File: config.mk
export PLATFORM = asap7
export DESIGN_NAME = rr_dispatch_5lane
export DESIGN_NICKNAME = d
export VERILOG_FILES = /design/src/rtl/rr_dispatch_5lane.sv
export SDC_FILE = /design/constraint.sdc
export NUM_CORES = 1
export LEC_CHECK = 0
export ABC_AREA = 1
export BUFFER_PORTS_ARGS = -buffer_cell BUFx4_ASAP7_75t_R
export CAP_MARGIN = 5
export CELL_PAD_IN_SITES_DETAIL_PLACEMENT = 1
export CELL_PAD_IN_SITES_GLOBAL_PLACEMENT = 1
export CORE_MARGIN = 2
export CORE_UTILIZATION = 47
export CORNER = WC
export CTS_CLUSTER_DIAMETER = 5
export DETAILED_ROUTE_END_ITERATION = 8
export GPL_TIMING_DRIVEN = 0
export PLACE_DENSITY = 0.93
export SLEW_MARGIN = 20
export SYNTH_ARGS = -nofsm -noshare
export SYNTH_HDL_FRONTEND = slang
export SYNTH_SLANG_ARGS = --single-unit
export TNS_END_PERCENT = 10
File: constraint.sdc
# times in ps, capacitances in fF
create_clock -name clk -period 770 [get_ports clk]
set_input_delay 154 -clock clk [delete_from_list [all_inputs] [get_ports clk]]
set_output_delay 154 -clock clk [all_outputs]
set_load 2 [all_outputs]
File: src/rtl/rr_dispatch_5lane.sv
// rr_dispatch_5lane
//   Round-robin work dispatcher. Incoming words are buffered in a small FIFO.
//   The head word is offered to one child lane at a time, with a valid/ready
//   handshake per lane. A lane that is disabled, or that stalls for
//   STALL_LIMIT cycles, is skipped.
//
// Ports
//   clk, rst_n    : single rising-edge clock, asynchronous active-low reset
//   in_valid/in_ready/in_data   : upstream push handshake into the FIFO
//   lane_en       : per-lane enable mask
//   out_valid     : one-hot (or zero) offer of the head word to the lane at ptr
//   out_ready     : per-lane accept; only the selected lane's bit is used
//   out_data      : FIFO head word, shared by all lanes
//   fifo_count    : current FIFO occupancy
//   dispatch_cnt  : number of words delivered, wraps at 16 bits
//   skip_pulse    : one-cycle pulse after a lane is skipped for timeout
module rr_dispatch_5lane #(
  parameter int DATA_W      = 16,
  parameter int NUM_LANES   = 5,
  parameter int FIFO_DEPTH  = 4,
  parameter int STALL_LIMIT = 8
) (
  input  logic                          clk,
  input  logic                          rst_n,
  input  logic                          in_valid,
  output logic                          in_ready,
  input  logic [DATA_W-1:0]             in_data,
  input  logic [NUM_LANES-1:0]          lane_en,
  output logic [NUM_LANES-1:0]          out_valid,
  input  logic [NUM_LANES-1:0]          out_ready,
  output logic [DATA_W-1:0]             out_data,
  output logic [$clog2(FIFO_DEPTH):0]   fifo_count,
  output logic [15:0]                   dispatch_cnt,
  output logic                          skip_pulse
);

  localparam int AW = $clog2(FIFO_DEPTH);
  localparam int CW = AW + 1;
  localparam int LW = $clog2(NUM_LANES);
  localparam int SW = (STALL_LIMIT > 1) ? $clog2(STALL_LIMIT) : 1;
  localparam logic [SW-1:0] STALL_MAX = SW'((STALL_LIMIT == 0) ? 0 : STALL_LIMIT - 1);

  logic [DATA_W-1:0] mem [FIFO_DEPTH];
  logic [AW-1:0]     wr_ptr, rd_ptr;
  logic [LW-1:0]     ptr, next_ptr;
  logic [SW-1:0]     stall_cnt;

  logic push, pop, offer, sel_ready, xfer, timeout, advance;

  // First enabled lane after cur, scanning cyclically. Falls back to cur
  // itself when it is the only enabled lane (or when none is enabled).
  function automatic logic [LW-1:0] next_lane(input logic [LW-1:0] cur,
                                               input logic [NUM_LANES-1:0] en);
    logic [LW-1:0] res;
    logic [LW-1:0] idx;
    logic          found;
    res   = cur;
    found = 1'b0;
    for (int k = 1; k <= NUM_LANES; k++) begin
      idx = LW'((int'(cur) + k) % NUM_LANES);
      if (!found && en[idx]) begin
        res   = idx;
        found = 1'b1;
      end
    end
    return res;
  endfunction

  // NOTE: every signal assigned in always_comb gets a default first, so no
  // path through the block can leave it unassigned and infer a latch.
  always_comb begin
    in_ready  = (fifo_count != CW'(FIFO_DEPTH));
    push      = in_valid && in_ready;
    offer     = (fifo_count != '0) && lane_en[ptr];
    sel_ready = out_ready[ptr];
    xfer      = offer && sel_ready;
    pop       = xfer;
    timeout   = (STALL_LIMIT != 0) && offer && !sel_ready && (stall_cnt == STALL_MAX);
    // A disabled current lane is left as soon as any other lane is enabled.
    advance   = xfer || timeout || (!lane_en[ptr] && (|lane_en));
    next_ptr  = next_lane(ptr, lane_en);
    out_data  = mem[rd_ptr];
    out_valid = '0;
    for (int i = 0; i < NUM_LANES; i++) begin
      out_valid[i] = offer && (ptr == LW'(i));
    end
  end

  // NOTE: the storage array is deliberately not reset; occupancy and the
  // pointers alone define which entries are meaningful.
  always_ff @(posedge clk) begin
    if (push) mem[wr_ptr] <= in_data;
  end

  // NOTE: sequential state uses non-blocking assignments so every register
  // samples pre-edge values regardless of statement order.
  always_ff @(posedge clk or negedge rst_n) begin
    if (!rst_n) begin
      wr_ptr       <= '0;
      rd_ptr       <= '0;
      fifo_count   <= '0;
      ptr          <= '0;
      stall_cnt    <= '0;
      dispatch_cnt <= '0;
      skip_pulse   <= 1'b0;
    end else begin
      if (push) wr_ptr <= wr_ptr + 1'b1;
      if (pop)  rd_ptr <= rd_ptr + 1'b1;

      case ({push, pop})
        2'b10:   fifo_count <= fifo_count + 1'b1;
        2'b01:   fifo_count <= fifo_count - 1'b1;
        default: fifo_count <= fifo_count;
      endcase

      if (xfer) dispatch_cnt <= dispatch_cnt + 16'd1;

      if (advance) ptr <= next_ptr;

      // The counter only runs while the selected lane is offered and holding
      // off; it is parked at zero otherwise, including with the FIFO empty.
      if (!offer || xfer || timeout) stall_cnt <= '0;
      else                           stall_cnt <= stall_cnt + 1'b1;

      skip_pulse <= timeout;
    end
  end

endmodule

==> results of run 1 <==
-- cell type report --
type	count	area (sq um)
fill	1217	71.5
multi-input combinational	456	45.2
sequential	94	30.0
timing repair buffer	68	6.94
tap	94	2.74
inverter	61	2.71
buffer	28	2.32
clock buffer	11	1.43
tie	30	1.31
clock inverter	5	0.991
-- cell families after synthesis --
group                  after synthesis  share of synthesized area
AND/OR/NAND/NOR                    230                      0.264
flip-flops                          94                      0.374
AO/OA/AOI/OAI                      200                      0.246
other                                1                   0.000545
XOR/XNOR                            26                     0.0520
buffers and inverters               89                     0.0627
-- layer usage --
metal,up-vias,wire length [um],GRT usage
M1,2255,-,-
M2,3161,647,0.155
M3,252,983,0.177
M4,50,158,0.0316
M5,0,40,0.0140
M6,0,0,0
M7,-,0,0
-- stage by stage --
step | util | hold slack (ps)
floorplan | - | 83.6
global placement | 0.552 | 87.6
detailed placement | 0.552 | 89.9
CTS | 0.567 | 65.3
global route | 0.567 | 58.6
finish | 0.567 | 65.2
-- power breakdown --
| group | internal, uW | switching (uW) | leakage [uW] |
|---|---|---|---|
| logic | 253 | 301 | 0.686 |
| registers | 203 | 41.5 | 0.271 |
| clock network | 31.7 | 42.4 | 0.0356 |
-- worst paths after layout --
check / cells after the start / slack, ps / end / from
worst max-delay path: 7 / 42 / out_valid[0] / ptr[0]
worst min-delay path: 1 / 65 / ptr[2] / rst_n
worst max register to register: 11 / 129 / ptr[0] / ptr[0]
worst min register to register: 1 / 88 / dispatch_cnt[14] / dispatch_cnt[14]
max in group asynchronous: 1 / 661 / wr_ptr[0] / rst_n
min in group clk: 1 / 88 / dispatch_cnt[14] / dispatch_cnt[14]
-- synthesized netlist by cell type, drive strengths merged --
cell type	number	share of area
XNOR2	2	0.0040
XOR2	24	0.048
AOI21	24	0.035
OA21	34	0.043
DFFHQN	64	0.23
NOR2	85	0.095
OR2	1	0.0011
AOI22	2	0.0036
AND2	15	0.016
AO22	2	0.0033
AND4	3	0.0038
OAI21	30	0.044
NAND2	102	0.11
TIEHI	1	0.00054
AND3	9	0.0098
BUF	28	0.029
DFFASRHQN	30	0.14
NAND3	7	0.014
NOR3	3	0.0060
OR3	4	0.0044
INV	61	0.034
OR5	1	0.0015
AO21	108	0.12
-- state kept, by name (all words and copies together), names as in the netlist --
signal / count
dispatch_cnt: 16
fifo_count: 3
mem: 64
ptr: 3
rd_ptr: 2
skip_pulse: 1
stall_cnt: 3
wr_ptr: 2
==> results.sh, run 1 <==
export IMPL_run_status="completed"
export IMPL_num_vias=5718
export IMPL_ys_ff_latch=94
export IMPL_cp_data_required_time_ps=616
export IMPL_power_total_uw=873
export IMPL_critical_path_slowest_cell="DFFASRHQNx1"
export IMPL_fmax_mhz=1370
export IMPL_cp_arrival_ps=574
export IMPL_final_area_sq_um=93.6
export IMPL_h_tree_depth=3
export IMPL_clockBufferDepth=2
export IMPL_final_cell_mix="108 x AO21x1, 100 x NAND2x1, 82 x NOR2x1"
export IMPL_core_area_sq_um=165
export IMPL_diodes=0
export IMPL_slew_viol_final=0
export IMPL_grt_max_degree=31
export IMPL_cts_resized=0
export IMPL_cpPeakStageDelay_ps=124
export IMPL_clk_latency_ps=98
export IMPL_layout_nets=777
export IMPL_layout_commonest_cell="AO21x1"
export IMPL_wl_per_cell_um=2.16
export IMPL_synth_seq_area_share=0.374
export IMPL_pre_cts_slack_ps=135
export IMPL_slew_headroom=0.514
export IMPL_wirelength_um=1830
export IMPL_cts_root_buf="BUFx4"
export IMPL_drtAntennaViolNets=0
export IMPL_via_per_inst=6.75
export IMPL_path_class="flip-flop to output pin"
export IMPL_initial_core_util=0.486
export IMPL_final_setup_tns_ps=0
export IMPL_area_delta_synth_final_pct=16.7
export IMPL_grt_pass1_wl_um=2930
export IMPL_cts_sinks=94
export IMPL_hpwl_um=1470
export IMPL_io_pins=71
export IMPL_syn_inst=640
export IMPL_die_area_sq_um=291
export IMPL_ir_worst_vdd_mv=2.51
export IMPL_crit_chain="INVx2, NOR2x1, AO22x1, OA21x2, OAI21x1, NOR2x1, BUFx4"
export IMPL_drc=0
export IMPL_cellLeakagePower_uw=0.992
export IMPL_io_buffers=68
export IMPL_min_period_over_period=0.945
export IMPL_routabilityCongestion=0.562
export IMPL_die_w_um=17.1
export IMPL_dp_cells=831
export IMPL_skew_ps=6.60
export IMPL_power_density_nw_per_um2=9330
export IMPL_start_kind="flip-flop"
export IMPL_drtPass1Iterations=4
export IMPL_rsz0062_at_grt="false"
export IMPL_setup_violations_final=0
export IMPL_clkTransAtPathRegs_ps=45
export IMPL_num_rows=47
export IMPL_crit_top_cell="NOR2x1"
export IMPL_critPathMaxFanout=7
export IMPL_fin_ws_ps=42.2
export IMPL_drt_iter0_drc=135
export IMPL_fin_crit_ps=728
export IMPL_endpoint_kind="output pin"
export IMPL_dpl_cell_area_sq_um=91.2
export IMPL_ys_warn_count=1
export IMPL_max_cap_violations=0
export IMPL_worstMarginPinSlew_ps=155
export IMPL_yosysUniqueCellTypes=29
export IMPL_tritoncts="built"
export IMPL_syn_area_per_cell_sq_um=0.125
export IMPL_drive_gt1_frac=0.260
export IMPL_cp_buffers_inverters=2
export IMPL_syn_area_sq_um=80.3
export IMPL_path_delay_family="compound AO/OA/AOI/OAI gates"
export IMPL_fin_cells=847
export IMPL_timing_final_hold_violations=0
export IMPL_hold_class="input pin to async pin"
export IMPL_hold_buffers=0
export IMPL_cts_setup_buffers=0
export IMPL_track_usage=0.0785
export IMPL_grt_remaining_overflow=0
export IMPL_grt_pass1_vias=5860
export IMPL_cts_made_buffers=9
export IMPL_die_y_um=17.1
Note: power is estimated with default switching activity, not from simulation.
==> run 2: changes to the inputs <==
Settings changed: PLACE_DENSITY 0.93 to default, PLACE_DENSITY_LB_ADDON from default to 0.1.
==> run 2 against run 1 <==
- critical path depth unchanged
- global-route usage about the same
- total power is 0.44% higher
- routed wire length up 0.82%
- first-iteration DRC count fell by 41%
- worst hold slack better by 0.85 ps
- critical endpoint is now out_valid[1]
==> results.sh, run 2 (synthesized netlist as in run 1, its figures left out) <==
export IMPL_run_status="completed"
export IMPL_rr_endpoint="ptr[1]"
export IMPL_io_pins=71
export IMPL_slew_viol_final=0
export IMPL_diodes=0
export IMPL_initial_core_util=0.486
export IMPL_h_tree_depth=3
export IMPL_hpwl_um=1390
export IMPL_cp_data_required_time_ps=616
export IMPL_grt_remaining_overflow=0
export IMPL_cts_root_buf="BUFx4"
export IMPL_reg2regPathDepth=11
export IMPL_timing_final_hold_violations=0
export IMPL_slew_headroom=0.552
export IMPL_critPathMaxFanout=7
export IMPL_endpoint_kind="output pin"
export IMPL_num_vias=5720
export IMPL_clk_latency_ps=96
export IMPL_endpoint="out_valid[1]"
export IMPL_rsz0062_at_grt="false"
export IMPL_min_period_over_period=0.932
export IMPL_via_per_inst=6.75
export IMPL_dp_cells=831
export IMPL_reg_top3="mem (64), dispatch_cnt (16)"
export IMPL_layout_commonest_cell="AO21x1"
export IMPL_die_area_sq_um=291
export IMPL_setup_violations_final=0
export IMPL_crit_start="ptr[0]"
export IMPL_layout_nets=777
export IMPL_rrSetupSlack_ps=146
export IMPL_area_delta_synth_final_pct=16.5
export IMPL_cts_made_buffers=9
export IMPL_max_cap_violations=0
export IMPL_drc=0
export IMPL_wl_m3_um=959
export IMPL_top_register="mem"
export IMPL_drtAntennaViolNets=0
export IMPL_cts_resized=0
export IMPL_cp_buffers_inverters=2
export IMPL_fmax_mhz=1390
export IMPL_die_w_um=17.1
export IMPL_cp_arrival_ps=564
export IMPL_hold_class="input pin to async pin"
export IMPL_fin_cells=847
export IMPL_path_delay_family="compound AO/OA/AOI/OAI gates"
export IMPL_clockBufferDepth=2
export IMPL_routabilityCongestion=0.553
export IMPL_largest_reg_flops=64
export IMPL_m4WireLength_um=140
export IMPL_fill_cells=1220
export IMPL_crit_chain="INVx2, NOR2x1, AO22x1, OA21x2, OAI21x1, NOR3x1, BUFx4"
export IMPL_final_cell_mix="108 x AO21x1, 100 x NAND2x1, 82 x NOR2x1"
export IMPL_grt_pass1_vias=5660
export IMPL_tritoncts="built"
export IMPL_grt_max_degree=31
export IMPL_skew_ps=7.68
export IMPL_drtPass1Iterations=4
export IMPL_wl_per_cell_um=2.18
export IMPL_grt_pass1_wl_um=2930
export IMPL_worstMarginPinSlew_ps=143
export IMPL_cts_sinks=94
export IMPL_hold_buffers=0
export IMPL_drive_gt1_frac=0.260
export IMPL_core_area_sq_um=165
export IMPL_clkTransAtPathRegs_ps=44
export IMPL_power_density_nw_per_um2=9380
export IMPL_wl_m2_um=698
export IMPL_path_class="flip-flop to output pin"
export IMPL_ir_worst_vdd_mv=2.31
export IMPL_start_kind="flip-flop"
export IMPL_dr_max_layer_used="M5"
export IMPL_critical_path_slowest_cell="DFFASRHQNx1"
export IMPL_r2r_start="ptr[0]"
export IMPL_final_setup_tns_ps=0
export IMPL_track_usage=0.0787
export IMPL_cpPeakStageDelay_ps=125
export IMPL_fin_crit_ps=718
export IMPL_power_total_uw=877
export IMPL_wirelength_um=1840
export IMPL_die_y_um=17.1
export IMPL_io_buffers=68
export IMPL_drt_iter0_drc=80
export IMPL_num_rows=47
export IMPL_crit_cells=7
export IMPL_cts_setup_buffers=0
export IMPL_cellLeakagePower_uw=0.995
==> run 2: cell types whose count changed in the layout (fill, tap and decap cells not counted) <==
cell / previous run / this run
BUFx4f: 0 / 1
BUFx10: 0 / 2
INVx6: 1 / 0
INVx5: 2 / 0
INVx3: 0 / 1
INVx2: 3 / 4
BUFx2: 23 / 22
CKINVDCx6p67: 1 / 0
==> run 2: metal layers <==
metal | track usage | vias to the layer above
M3 | 0.172 | 208
M6 | 0 | 0
M1 | - | 2255
M7 | 0 | -
M2 | 0.164 | 3208
M4 | 0.0263 | 49
M5 | 0.0156 | 0
==> run 2: worst register-to-register path, delay by kind of cell, from the launching register on <==
| kind | cells | stage delay (ps) |
|---|---|---|
| compound gates | 4 | 174 |
| flops | 1 | 125 |
| buf+inv | 2 | 88 |
| simple gates | 5 | 210 |
==> run 2: worst min path at each step <==
stage | start | slack [ps] | to
finish | rst_n | 66 | dispatch_cnt[6]
global route | rst_n | 59 | dispatch_cnt[6]
CTS | rst_n | 64 | dispatch_cnt[7]
detailed placement | dispatch_cnt[14] | 90 | dispatch_cnt[14]
global placement | dispatch_cnt[14] | 88 | dispatch_cnt[14]
floorplan | dispatch_cnt[14] | 84 | dispatch_cnt[14]
==> run 2: power breakdown <==
part	switching, uW	internal [uW]	total, uW
combinational	300	253	554
sequential	42.0	203	246
clock	39.1	38.5	77.6
==> run 2: area by class of cell <==
class / count / area (sq um) / share of cell area
Sequential cell: 94 / 30.0 / 0.321
Inverter: 61 / 2.71 / 0.0290
Tap cell: 94 / 2.74 / 0.0293
Buffer: 28 / 2.32 / 0.0248
Timing Repair Buffer: 68 / 6.94 / 0.0742
Clock buffer: 13 / 1.88 / 0.0201
Multi-Input combinational cell: 456 / 45.2 / 0.483
Clock inverter: 3 / 0.452 / 0.00483
Tie cell: 30 / 1.31 / 0.0140
==> run 2: per-stage QoR <==
| step | worst slack (ps) | hold slack (ps) | cell area (sq um) | utilization |
|---|---|---|---|---|
| 2_1_floorplan | 198 | 83.6 | 81.5 | - |
| 3_3_place_gp | 156 | 87.7 | 91.2 | 0.552 |
| 3_5_place_dp | 147 | 90.1 | 91.2 | 0.552 |
| 4_1_cts | 49.4 | 64.5 | 93.5 | 0.566 |
| 5_1_grt | 28.2 | 59.1 | 93.5 | 0.566 |
| 6_report | 52.0 | 66.0 | 93.5 | 0.566 |
